--- config.mk ---
export PLATFORM = ihp-sg13g2
export DESIGN_NAME = program_loader
export DESIGN_NICKNAME = d
export VERILOG_FILES = /design/src/rtl/program_loader.sv
export SDC_FILE = /design/constraint.sdc
export NUM_CORES = 1
export LEC_CHECK = 0
export ABC_AREA = 1
export BUFFER_PORTS_ARGS = -buffer_cell sg13g2_buf_1
export CAP_MARGIN = 10
export CORE_MARGIN = 17
export CORE_UTILIZATION = 50
export CTS_CLUSTER_DIAMETER = 50
export DETAILED_ROUTE_END_ITERATION = 8
export PLACE_DENSITY_LB_ADDON = 0.25
export SKIP_LAST_GASP = 1
export SYNTH_ARGS = -nofsm -noshare
export SYNTH_HDL_FRONTEND = slang
export SYNTH_SLANG_ARGS = --single-unit
--- constraint.sdc ---
create_clock -name clk -period 2.5 [get_ports clk]
set_clock_uncertainty 0.05 [all_clocks]
set_input_delay 0.375 -clock clk [delete_from_list [all_inputs] [get_ports clk]]
set_output_delay 0.375 -clock clk [all_outputs]
set_load 0.03 [all_outputs]
--- src/rtl/program_loader.sv ---
// Framed byte-stream loader: writes payload bytes into processor memory and holds
// the core in reset until the frame checksum verifies. Optional LOADER_TIMEOUT_EN adds an inter-byte timeout.
module program_loader #(
    parameter logic [7:0] BASE_ADDR      = 8'h00,
    parameter logic [7:0] SYNC_BYTE      = 8'hA5,
    parameter int         TIMEOUT_CYCLES = 1024
) (
    input  logic       clk,
    input  logic       rst,
    input  logic       in_valid,
    input  logic [7:0] in_data,
    output logic       in_ready,
    output logic [7:0] ld_data,
    output logic [7:0] ld_addr,
    output logic       ld_we,
    output logic       cpu_rst,
    output logic       done,
    output logic [1:0] err,
    output logic [7:0] load_count
);

    typedef enum logic [2:0] {
        IDLE, LEN, DATA, WRITE, CSUM, DONE, ERROR
    } state_t;

    state_t      state, state_d;
    logic [7:0]  len_q, len_d;
    logic [7:0]  sum_q, sum_d;
    logic [7:0]  count_d, data_d, addr_d;
    logic [7:0]  csum_chk;
    logic [1:0]  err_d;
    logic        xfer;
`ifdef LOADER_TIMEOUT_EN
    logic [15:0] idle_cnt, idle_d;
`endif

    assign xfer     = in_valid && in_ready;
    assign csum_chk = sum_q + in_data;

    // NOTE: every comb output gets a default first, so no path can infer a latch.
    always_comb begin
        state_d = state;
        len_d   = len_q;
        sum_d   = sum_q;
        count_d = load_count;
        data_d  = ld_data;
        addr_d  = ld_addr;
        err_d   = err;
`ifdef LOADER_TIMEOUT_EN
        idle_d  = 16'd0;
`endif
        case (state)
            IDLE, ERROR: begin
                if (xfer && in_data == SYNC_BYTE) begin
                    state_d = LEN;
                    err_d   = 2'd0;
                    count_d = 8'd0;
                    sum_d   = 8'd0;
                end
            end
            LEN: begin
                if (xfer) begin
                    len_d   = in_data;
                    sum_d   = in_data;
                    state_d = (in_data == 8'd0) ? CSUM : DATA;
                end
            end
            DATA: begin
                if (xfer) begin
                    data_d  = in_data;
                    addr_d  = BASE_ADDR + load_count;
                    sum_d   = csum_chk;
                    state_d = WRITE;
                end
            end
            WRITE: begin
                count_d = load_count + 8'd1;
                state_d = (count_d == len_q) ? CSUM : DATA;
            end
            CSUM: begin
                if (xfer) begin
                    if (csum_chk == 8'd0) begin
                        state_d = DONE;
                    end else begin
                        state_d = ERROR;
                        err_d   = 2'd1;
                    end
                end
            end
            DONE:    ;
            default: state_d = IDLE;
        endcase
`ifdef LOADER_TIMEOUT_EN
        // Counter restarts on any transfer and on entry to a waiting state.
        if ((state == LEN || state == DATA || state == CSUM) && !xfer) begin
            if (idle_cnt == 16'(TIMEOUT_CYCLES - 1)) begin
                state_d = ERROR;
                err_d   = 2'd2;
            end else begin
                idle_d = idle_cnt + 16'd1;
            end
        end
`endif
    end

    // NOTE: sequential state uses non-blocking assignments only.
    always_ff @(posedge clk) begin
        if (rst) begin
            state      <= IDLE;
            len_q      <= 8'd0;
            sum_q      <= 8'd0;
            load_count <= 8'd0;
            ld_data    <= 8'd0;
            ld_addr    <= 8'd0;
            err        <= 2'd0;
            in_ready   <= 1'b0;
            ld_we      <= 1'b0;
            cpu_rst    <= 1'b1;
            done       <= 1'b0;
`ifdef LOADER_TIMEOUT_EN
            idle_cnt   <= 16'd0;
`endif
        end else begin
            state      <= state_d;
            len_q      <= len_d;
            sum_q      <= sum_d;
            load_count <= count_d;
            ld_data    <= data_d;
            ld_addr    <= addr_d;
            err        <= err_d;
            // Handshake/control outputs are registered from the next state.
            in_ready   <= !(state_d == WRITE || state_d == DONE);
            ld_we      <= (state_d == WRITE);
            cpu_rst    <= (state_d != DONE);
            done       <= (state_d == DONE);
`ifdef LOADER_TIMEOUT_EN
            idle_cnt   <= idle_d;
`endif
        end
    end

endmodule

# Word level (Yosys, flattened, before mapping)
# Index checks and enable logic that the tools add are counted.
# word_totals
wordCells	62
inputBits	11
register_bits	49
out_inout_bits	30
# op_classes
n_eq_ne	16
n_addsub	2
n_reduce_logical	16
muxes	17
# ops
op	n
8-bit 2-to-1 mux	3
8-bit one-hot mux with 3 select lines	1
3-bit 2-to-1 mux	6
3-bit one-hot mux with 6 select lines	1
8-bit zero test	2
8-bit one-hot mux with 2 select lines	1
3-bit equality test (second input constant)	4
2-bit inequality test (second input constant)	5
3-bit by 2-bit equality test with 1-bit output (second input constant)	3
8-bit by 1-bit adder with 8-bit output (second input constant)	1
8-bit adder	1
8-bit equality test	1
8-bit equality test (second input constant)	1
2-bit 2-to-1 mux	4
4-bit AND reduction	2
2-bit AND reduction	3
2-bit one-hot mux with 2 select lines	1
2-bit nonzero test	2
3-bit by 1-bit equality test with 1-bit output (second input constant)	1
3-bit zero test	1
3-bit inequality test (second input constant)	1
3-bit nonzero test	1
1-bit logical AND	2
2-bit OR reduction	1
other kinds (2)	2

# Depth between registers and ports, before layout
# Gate-level depths: netlist of run 1.
# depth
word_depth	8
mapped_depth	19
depth_no_buf	19

# Least setup slack after synthesis of run 1
# No wires, ideal clock.
# synth_path
kind	input port to flip-flop
from	input in_data[0]
to	register state[0]
t_required_ps	2332
stages	16
slack_ps	943
setup_ps	118
t_arrival_ps	1389
n_path_buf	0
cell_sequence	nand2_2 o21ai_1 nand2_1 nand2_2 nand2_2 nand2_2 xnor2_1 nand3b_1 nor2_1 nor2b_2 nand3_1 nand2_1 nand2_2 nand2_2 nor2b_2 nor2b_2
# synth_between
elab_chain_len	5
elab_cells_between_ends	8
cone_classes	add/sub: 1; eq/ne: 1; mux: 4; reduce/logical: 2
# synth_lines
element	line	rtl
start, declared	11	input logic [7:0] in_data,
8-bit adder	38	assign csum_chk = sum_q + in_data;
8-bit zero test	82	if (csum_chk == 8'd0) begin
2-bit 2-to-1 mux	82	
3-bit 2-to-1 mux	81	if (xfer) begin
3-bit one-hot mux with 6 select lines (*)	52	case (state)
end signal, assigned	124	state <= state_d;
end, declared	26	state_t state, state_d;
# Every way passes the cells marked *; elsewhere a longest branch is shown, timed or not.
# A chain may end at the register's enable or synchronous reset.

# Worst setup path in the final report of run 1
# layout_path
from	register state[1]
to	register sum_q[4]
# layout_between
elab_chain_len	4
elab_cells_between_ends	11
cone_classes	eq/ne: 6; mux: 1; reduce/logical: 4
# layout_lines
element	line	rtl
3-bit equality test / 3-bit zero test (equally long branches)	52	
2-bit OR reduction	52	
2-bit inequality test (no line) / 3-bit nonzero test (equally long branches)	n/a	
4-bit AND reduction (no line)	n/a	
end signal, assigned	126	sum_q <= sum_d;
end, declared	28	logic [7:0] sum_q, sum_d;
# Parallel ways exist; a longest one is shown, timed or not.

==> summary.txt, run 1 <==
Timing
  – Tcrit/Tclk final: 0.703
  – Actual slew at the worst max-slew pin: approximately 0.29 ns
  – Max_slew headroom: 0.886
  – Setup_tns: 0 ns
  – Max-fanout violation count: 0
  – Endpoints failing setup: 0
  – Worst setup margin: 0.744 ns
  – Final slew viol count: 0
  – Fmax: 569 MHz
  – RSZ-0062 raised after global routing: false
  – Final hold violations: 0
  – Crit path time final: ~1.8 ns

Worst setup path
  – Data required, critical path: about 2.6 ns
  – Slowest stage delay, CP: around 0.25 ns
  – Crit path DAT: 1.82 ns
  – Startpoint Class: flip-flop
  – Reg2Reg Capture Point: sum_q[4]
  – Cell-by-cell trace of the critical path: inv_1 > nor3_2 > inv_2 > nor2_2 > inv_4 > a21oi_1 > nand2_2 > inv_1 > buf_1 > o21ai_1 > a21oi_1
  – Critical path's slowest cell: nor3_2
  – Worst-path fanout max: 8
  – Worst Reg-to-Reg Cells: 11
  – Crit path to: sum_q[4]
  – CP startpoint: state[1]
  – WS Path Type: flip-flop to flip-flop
  – Reg2reg start: state[1]
  – R2r setup slk: between 0.7 and 0.8 ns
  – Crit. End Element: flip-flop

Run
  – Max Cap Viol: 0

Drt
  – 1st-pass router iterations: 4
  – DR DRC count: 0
  – Drt wl/cell: roughly 20 um
  – Vias post-DR: between 2k and 2.5k
  – Number of DRC markers after the initial detailed-route iteration: 96
  – Post-Route WL: around 8100 um
  – Metal2 wire length: around 4400 um
  – Post-DR vias/cell: between 5 and 6
  – DR WL Metal4: 235 um
  – Routed wl Metal3: roughly 3400 um
  – Antenna violation net count after detailed routing: 0

Power and ir drop
  – Pwr/cell area: approximately 250 nW/um2
  – Maximum vdd drop: between 2 and 2.5 mV
  – Seq pwr share: 0.747
  – Internal Power: 1180 uW
  – Clock power share: 0.217
  – Switch share: 0.148
  – Combinational Power Share: 0.035
  – Final Power: between 1000 and 1500 uW
  – Psw: 205 uW
  – LEAKAGE: around 0.25 uW

Place
  – Dpl ws: roughly 0.63 ns
  – Routability cong.: 0.476
  – # port buffers: 39
  – Post-DP Area: 5400 um2
  – Hpwl dp: approximately 6500 um

GRT
  – Vias in the first global route: between 2k and 2.5k
  – Antenna violations before repair: 0
  – Gr usage total: 0.0700
  – First-pass GRT wire length: ~14,000 um
  – Largest net degree at the start of global routing: 9
  – Grt ovf: 0

Floorplan
  – Die width: 132 um
  – I/O pins: 41
  – Starting Density: 0.519
  – Core Region: 9160 um2
  – Die Ht: between 100 and 150 um
  – Die ar.: approximately 17,000 um2
  – Row Count: 25
  – TAP cells: 0

CTS
  – # Post-CTS Setup Buffers: 0
  – Clock-pin transition on the worst setup and hold timing paths: about 0.05 ns
  – Number of hold buffers added after CTS: 0
  – Post-CTS Resized: 0
  – Total CTS buffers: 9
  – Clk sink count: between 40 and 50
  – Skew-Pair Late Insertion Delay: roughly 0.23 ns
  – Clk buf depth: 2
  – Htree depth: 3
  – TritonCTS clock tree: done
  – Clk root buf: buf_4

Finish
  – Post-layout util: 0.604
  – Final instance area: between 5000 and 6000 um2
  – Synth-to-layout area growth: 16.3%
  – Final Net Count: ~430
  – Share of cells above drive strength 1: 0.0745
  – Ant. Diodes: 0

Status
  – Run status: completed

Synth
  – Synthesized area per cell: 15.0 um2
  – Biggest area consumer among synthesized cells: dfrbpq_1
  – Synth Warn #: 1
  – Sequential share of the synthesized area: 0.494
  – Distinct cells, synth: 30
  – Ranking of synthesized cells by area: dfrbpq_1 49%, a21oi_1 9.7%, o21ai_1 6.9%
  – Synth top area share: 0.494
  – Synth Register Bits: 48
  – Mapped cell area: roughly 4800 um2
  – Synthesized netlist cell count: 317

Worst hold path
  – Hold Path Class: flip-flop to flip-flop
layout by cell type, fill, tap and decap left out, types with 7 or more instances in the layout:
cell type and n:
a21oi_1 51, buf_1 54, buf_4 9, dfrbpq_1 48
inv_1 39, nand2_1 41, nand2_2 8, nor2_1 12
nor3_1 7, o21ai_1 36, tiehi 48, xnor2_1 17
xor2_1 9
how the worst min path moves through the flow:
stage | startpoint | endpoint | slack (ns) | cells after the start
3_5_place_dp | err[0] | err[0] | 0.23 | 2
6_report | err[0] | err[0] | 0.24 | 2
3_3_place_gp | err[0] | err[0] | 0.23 | 2
4_1_cts | err[0] | err[0] | 0.24 | 2
2_1_floorplan | len_q[0] | len_q[0] | 0.22 | 2
5_1_grt | err[0] | err[0] | 0.26 | 2
sequential cells by signal (all words and copies together) (netlist names), 3 cells and up:
name and cells:
state 3, ld_addr 8, sum_q 8, load_count 8, ld_data 8, len_q 8
area by class of cell:
type | count | area (um2)
sequential | 48 | 2350
timing repair buffer | 54 | 392
multi-input combinational | 214 | 2060
tie | 49 | 356
fill | 496 | 3630
clock buffer | 9 | 131
inverter | 42 | 238
critical path: cells and delay by family, from the launching register on:
family	cells	cell delay, ns
simple gates	3	0.56
buf+inv	5	0.54
compound gates	3	0.27
flops	1	0.21
cells in the mapped netlist (all sizes together):
master and n:
a21oi 51, nand2 49, dfrbpq 48, inv 42
o21ai 36, nor2 17, xnor2 17, buf 11
nor3 10, xor2 9, nor2b 6, nand2b 5
nand3 5, a22oi 2, nand4 2, a21o 1
a221oi 1, and2 1, nand3b 1, nor4 1
tiehi 1, tielo 1
metal layers:
layer / track usage / vias to the layer above / share of wire
Metal4: 0 / 0 / 0.029
Metal1: - / 1224 / -
Metal2: 0.186 / 922 / 0.55
Metal5: 0 / - / 0
Metal3: 0.105 / 42 / 0.42
cell families after synthesis:
logic type,count (synthesis),share of synthesized area
AO/OA/AOI/OAI,91,0.176
flip-flops,48,0.494
buffers and inverters,53,0.0687
AND/OR/NAND/NOR,97,0.178
XOR/XNOR,26,0.0793
other,2,0.00305
power groups by stage:
stage	combinational, uW	sequential [uW]	clock, uW
after CTS	47.6	1030	311
final	49.0	1030	301
after global placement	46.9	1050	0
after global routing	56.2	1030	344
after detailed placement	47.4	1050	0
after floorplan	30.6	1050	0
through the flow:
step                      instances  hold WS [ns]
after floorplan                 364         0.223
after global placement          407         0.227
after detailed placement        407         0.225
after CTS                       416         0.238
after global routing            416         0.260
final                           416         0.236
No activity file was read; power rests on OpenSTA's default activity.
==> run 2, diff against run 1 <==
clock period = 1.83 ns   (was 2.5 ns; I/O delays follow)
==> run 2 against run 1 <==
Sequential share of layout area fell by 0.67 points. Combinational power rose by 40%. Sequential cell count did not move. Non-clock buffer count rose by 10.
==> summary.txt, run 2 (synthesis gave the netlist of run 1 again) <==
CTS
  – Total CTS buffers: 9 (unchanged)
  – Htree depth: 3 (unchanged)
  – Post-CTS Resized: 0 (unchanged)
  – Clk buf depth: 2 (unchanged)
  – Clk sink count: 48 (unchanged)
  – TritonCTS clock tree: done (unchanged)
  – Clock-pin transition on the worst setup and hold timing paths: 0.05 ns (about the same)
  – Clk root buf: buf_4 (unchanged)
  – Skew-Pair Late Insertion Delay: 0.23 ns (about the same)
  – # Post-CTS Setup Buffers: 0 (unchanged)
  – Number of hold buffers added after CTS: 0 (unchanged)

GRT
  – First-pass GRT wire length: 13,700 um (about the same)
  – Antenna violations before repair: 0 (unchanged)
  – Vias in the first global route: 2,294 (was 2,270)
  – Gr usage total: 0.0700 (unchanged)
  – Largest net degree at the start of global routing: 9 (unchanged)
  – Grt ovf: 0 (unchanged)

Floorplan
  – I/O pins: 41 (unchanged)
  – Core Region: 9160 um2 (unchanged)
  – Die ar.: 17,300 um2 (unchanged)
  – Row Count: 25 (unchanged)
  – Starting Density: 0.519 (unchanged)
  – Die width: 132 um (unchanged)
  – Die Ht: 132 um (unchanged)
  – TAP cells: 0 (unchanged)

Finish
  – Post-layout util: 0.613 (was 0.604)
  – Synth-to-layout area growth: 18.2% (was 16.3%)
  – Leading cell types in the layout, fill and taps excluded: 63 x buf_1, 51 x a21oi_1, 48 x dfrbpq_1, 48 x tiehi, 41 x nand2_1 (was 54 x buf_1, 51 x a21oi_1, 48 x dfrbpq_1, 48 x tiehi, 41 x nand2_1)
  – Final Net Count: 439 (was 429)
  – # fillers: 515 (was 496)
  – Most common cell after layout, fill and taps aside: buf_1 (unchanged)
  – Share of cells above drive strength 1: 0.0751 (was 0.0745)
  – Ant. Diodes: 0 (unchanged)

Worst setup path
  – Startpoint Class: flip-flop (unchanged)
  – Reg2reg start: load_count[0] (was state[1])
  – Worst-path fanout max: 4 (was 8)
  – Crit. End Element: flip-flop (unchanged)
  – Worst Reg-to-Reg Cells: 12 (was 11)
  – WS Path Type: flip-flop to flip-flop (unchanged)
  – CP startpoint: load_count[0] (was state[1])
  – Data required, critical path: 1.89 ns (was 2.56 ns)
  – Crit path DAT: 1.68 ns (was 1.82 ns)

Timing
  – Max-fanout violation count: 0 (unchanged)
  – Actual slew at the worst max-slew pin: 0.217 ns (was 0.287 ns)
  – Fmax: 616 MHz (was 569 MHz)
  – Max_slew headroom: 0.914 (was 0.886)
  – RSZ-0062 raised after global routing: false (unchanged)
  – Hold Slack: 0.208 ns (was 0.236 ns)
  – Tcrit/Tclk final: 0.887 (was 0.703)
  – Final hold violations: 0 (unchanged)
  – Worst setup margin: 0.207 ns (was 0.744 ns)
  – Crit path time final: 1.62 ns (was 1.76 ns)
  – Setup_tns: 0 ns (unchanged)
  – Final slew viol count: 0 (unchanged)
  – Endpoints failing setup: 0 (unchanged)

Run
  – Max Cap Viol: 0 (unchanged)

Power and ir drop
  – Pwr/cell area: 334 nW/um2 (was 250 nW/um2)
  – Final Power: 1880 uW (was 1380 uW)
  – Maximum vdd drop: 2.91 mV (was 2.40 mV)
  – LEAKAGE: 0.238 uW (was 0.247 uW)

Worst hold path
  – Hold Path Class: primary input to flip-flop (was flip-flop to flip-flop)
  – Hold Crit Start: rst (was err[0])
  – Cell count of the worst hold path: 2 (unchanged)

Drt
  – Post-DR vias/cell: 5.23 (was 5.26)
  – 1st-pass router iterations: 4 (unchanged)
  – Drt wl/cell: 19.6 um (was 19.5 um)
  – Post-Route WL: 8370 um (was 8110 um)
  – Number of DRC markers after the initial detailed-route iteration: 166 (was 96)
  – Antenna violation net count after detailed routing: 0 (unchanged)
  – DR DRC count: 0 (unchanged)
  – Vias post-DR: 2,229 (was 2,188)

Place
  – Routability cong.: 0.469 (was 0.476)
  – Hpwl dp: 6920 um (was 6510 um)
  – Dpl ws: 0.0845 ns (was 0.625 ns)
  – # port buffers: 39 (unchanged)

Status
  – Run status: completed (unchanged)
run 2: cell types whose count changed in the layout (fill, tap and decap cells not counted), sizes merged:
| cell | delta |
|---|---|
| buf | +10 |
run 2: final timing paths:
check              to  slack, ns
max          state[1]       0.21
min          in_ready       0.21
max reg2reg  state[1]       0.21
min reg2reg    err[0]       0.24
run 2: routing by layer:
layer   part of all wire  wire (um)  up-vias  GRT usage
Metal1                 -          -     1237          -
Metal2              0.58       4810      947      0.193
Metal3              0.40       3370       45     0.0991
Metal4             0.023        190        0          0
Metal5                 0          0        -          0
run 2: worst max-delay path: stages (launching register included):
cell      delay, ns
dfrbpq_1       0.24
nand2_1        0.11
nor2_2         0.09
inv_1          0.05
nor2_2         0.06
inv_1          0.06
nor3_2         0.11
nand2_1        0.09
xnor2_1        0.11
xnor2_1        0.11
nand4_1        0.14
a221oi_1       0.18
a21oi_1        0.10
run 2: stage by stage:
step | cell area (um2) | std cells
CTS | 5620 | 426
global route | 5620 | 426
detailed placement | 5490 | 417
global placement | 5490 | 417
finish | 5620 | 426
floorplan | 5100 | 364
run 2: final cells by class:
cell class | instances | area (um2) | share of cell area
tie cells | 49 | 356 | 0.0633
multi-input cells | 214 | 2060 | 0.367
flip-flops and latches | 48 | 2350 | 0.418
clock buffers | 9 | 131 | 0.0232
inverters | 42 | 238 | 0.0423
repair buffers | 64 | 481 | 0.0855
run 2: report_power, final:
group	total [uW]	internal, uW	switching [uW]
registers	1410	1410	0.592
clock network	398	181	217
logic	68.7	18.2	50.4
total	1880	1610	268
==> run 3, diff against run 2 <==
RECOVER_POWER = 50   (was unset)
==> run 3 against run 2 <==
Combinational power about the same. Die area unchanged. Count of clock-buffer cells in the layout unchanged. Sequential share of layout area up 0.15 points. Register-to-register slack about the same. Largest cell class unchanged. Largest power group unchanged.
==> summary.txt, run 3 (synthesis gave the netlist of run 1 again) <==
GRT
  – Antenna violations before repair: 0 (unchanged)
  – Vias in the first global route: 2,294 (unchanged)
  – Largest net degree at the start of global routing: 9 (unchanged)
  – Grt ovf: 0 (unchanged)
  – Gr usage total: 0.0700 (unchanged)
  – First-pass GRT wire length: 13,700 um (unchanged)

Drt
  – Antenna violation net count after detailed routing: 0 (unchanged)
  – Number of DRC markers after the initial detailed-route iteration: 135 (was 166)
  – Routed wl Metal3: 3370 um (about the same)
  – Drt wl/cell: 19.7 um (was 19.6 um)
  – Post-DR vias/cell: 5.24 (was 5.23)
  – DR WL Metal4: 127 um (was 190 um)
  – DR DRC count: 0 (unchanged)
  – Metal2 wire length: 4890 um (was 4810 um)
  – 1st-pass router iterations: 4 (unchanged)
  – Vias post-DR: 2,231 (was 2,229)
  – Post-Route WL: 8390 um (was 8370 um)

CTS
  – TritonCTS clock tree: done (unchanged)
  – Total CTS buffers: 9 (unchanged)
  – Htree depth: 3 (unchanged)
  – # Post-CTS Setup Buffers: 0 (unchanged)
  – Clk buf depth: 2 (unchanged)
  – Number of hold buffers added after CTS: 0 (unchanged)
  – Clk sink count: 48 (unchanged)
  – Skew-Pair Late Insertion Delay: 0.23 ns (about the same)
  – Clock-pin transition on the worst setup and hold timing paths: 0.05 ns (about the same)
  – Clk root buf: buf_4 (unchanged)
  – Post-CTS Resized: 0 (unchanged)

Worst setup path
  – Crit. End Element: flip-flop (unchanged)
  – Crit path DAT: 1.67 ns (was 1.68 ns)
  – Data required, critical path: 1.89 ns (about the same)
  – Worst Reg-to-Reg Cells: 12 (unchanged)
  – Startpoint Class: flip-flop (unchanged)
  – Slowest stage delay, CP: 0.24 ns (about the same)
  – Cell-by-cell trace of the critical path: nand2_1 > nor2_2 > inv_1 > nor2_2 > inv_1 > nor3_2 > nand2_1 > xnor2_1 > xnor2_1 > nand4_1 > a221oi_1 > a21oi_1 (unchanged)
  – Critical path's slowest cell: dfrbpq_1 (unchanged)
  – WS Path Type: flip-flop to flip-flop (unchanged)
  – CP delay by family, top: simple AND/OR/NAND/NOR gates (unchanged)
  – Worst-path fanout max: 4 (unchanged)
  – Crit path buf inv count: 2 (unchanged)
  – Levels on crit path: 12 (unchanged)

Finish
  – Final Net Count: 439 (unchanged)
  – Leading cell types in the layout, fill and taps excluded: 63 x buf_1, 51 x a21oi_1, 48 x dfrbpq_1, 48 x tiehi, 41 x nand2_1 (unchanged)
  – Final instance area: 5600 um2 (was 5620 um2)
  – Synth-to-layout area growth: 17.7% (was 18.2%)
  – Most common cell after layout, fill and taps aside: buf_1 (unchanged)
  – Ant. Diodes: 0 (unchanged)
  – Share of cells above drive strength 1: 0.0657 (was 0.0751)

Timing
  – Actual slew at the worst max-slew pin: 0.217 ns (about the same)
  – Worst setup margin: 0.210 ns (was 0.207 ns)
  – Final slew viol count: 0 (unchanged)
  – Tcrit/Tclk final: 0.885 (was 0.887)
  – Max_slew headroom: 0.913 (was 0.914)
  – Setup_tns: 0 ns (unchanged)
  – Fmax: 617 MHz (was 616 MHz)
  – Max-fanout violation count: 0 (unchanged)
  – RSZ-0062 raised after global routing: false (unchanged)
  – Crit path time final: 1.62 ns (about the same)
  – Endpoints failing setup: 0 (unchanged)
  – Final hold violations: 0 (unchanged)

Place
  – # port buffers: 39 (unchanged)
  – Post-DP Area: 5490 um2 (unchanged)
  – Routability cong.: 0.469 (unchanged)
  – Dpl ws: 0.0845 ns (unchanged)
  – Hpwl dp: 6920 um (unchanged)

Floorplan
  – I/O pins: 41 (unchanged)
  – Die Ht: 132 um (unchanged)
  – Die width: 132 um (unchanged)
  – Row Count: 25 (unchanged)
  – Die ar.: 17,300 um2 (unchanged)
  – Starting Density: 0.519 (unchanged)
  – Core Region: 9160 um2 (unchanged)
  – TAP cells: 0 (unchanged)

Worst hold path
  – Hold Path Class: primary input to flip-flop (unchanged)
  – Cell count of the worst hold path: 2 (unchanged)

Power and ir drop
  – LEAKAGE: 0.239 uW (was 0.238 uW)
  – Pwr/cell area: 335 nW/um2 (was 334 nW/um2)
  – Maximum vdd drop: 2.91 mV (about the same)

Run
  – Max Cap Viol: 0 (unchanged)

Status
  – Run status: completed (unchanged)
-- run 3: changes by cell type in the layout (fill, tap and decap cells not counted) --
cell / previous run / this run
nor3_2: 3 / 1
nor2_2: 5 / 4
inv_1: 39 / 40
nor3_1: 7 / 9
nor2_1: 12 / 13
inv_2: 2 / 1
-- run 3: report_power, final --
part           internal [uW]  switching, uW  total [uW]
Sequential              1410          0.588        1410
Combinational           18.2           50.6        68.8
Clock                    181            216         397
-- run 3: worst register-to-register path, stage delays in order, from the launching register on --
cell	delay [ns]
dfrbpq_1	0.24
nand2_1	0.11
nor2_2	0.09
inv_1	0.05
nor2_2	0.06
inv_1	0.06
nor3_2	0.11
nand2_1	0.09
xnor2_1	0.11
xnor2_1	0.11
nand4_1	0.14
a221oi_1	0.18
a21oi_1	0.10
-- run 3: area by class of cell --
cell class	instances	area [um2]
Clock buffer	9	131
Fill cell	518	3560
Inverter	42	236
Multi-Input combinational cell	214	2050
Sequential cell	48	2350
Tie cell	49	356
Timing Repair Buffer	64	481
-- run 3: per-stage QoR --
| step | util | hold WS (ns) | total power [uW] | cells |
|---|---|---|---|---|
| after floorplan | - | 0.223 | 1470 | 364 |
| after global placement | 0.599 | 0.226 | 1500 | 417 |
| after detailed placement | 0.599 | 0.235 | 1500 | 417 |
| after CTS | 0.613 | 0.208 | 1890 | 426 |
| after global routing | 0.611 | 0.206 | 1940 | 426 |
| final | 0.611 | 0.211 | 1880 | 426 |
-- run 3: path summary, 6_finish.rpt --
check,from,end,slack (ns)
worst max-delay path,load_count[0],state[1],0.21
worst min register to register,err[0],err[0],0.24
worst min-delay path,rst,in_ready,0.21
worst max register to register,load_count[0],state[1],0.21
-- run 3: metal layers --
layer,GRT usage,share of wire,vias to the layer above
Metal5,0,0,-
Metal4,0,0.015,0
Metal3,0.0991,0.40,41
Metal2,0.193,0.58,950
Metal1,-,-,1240
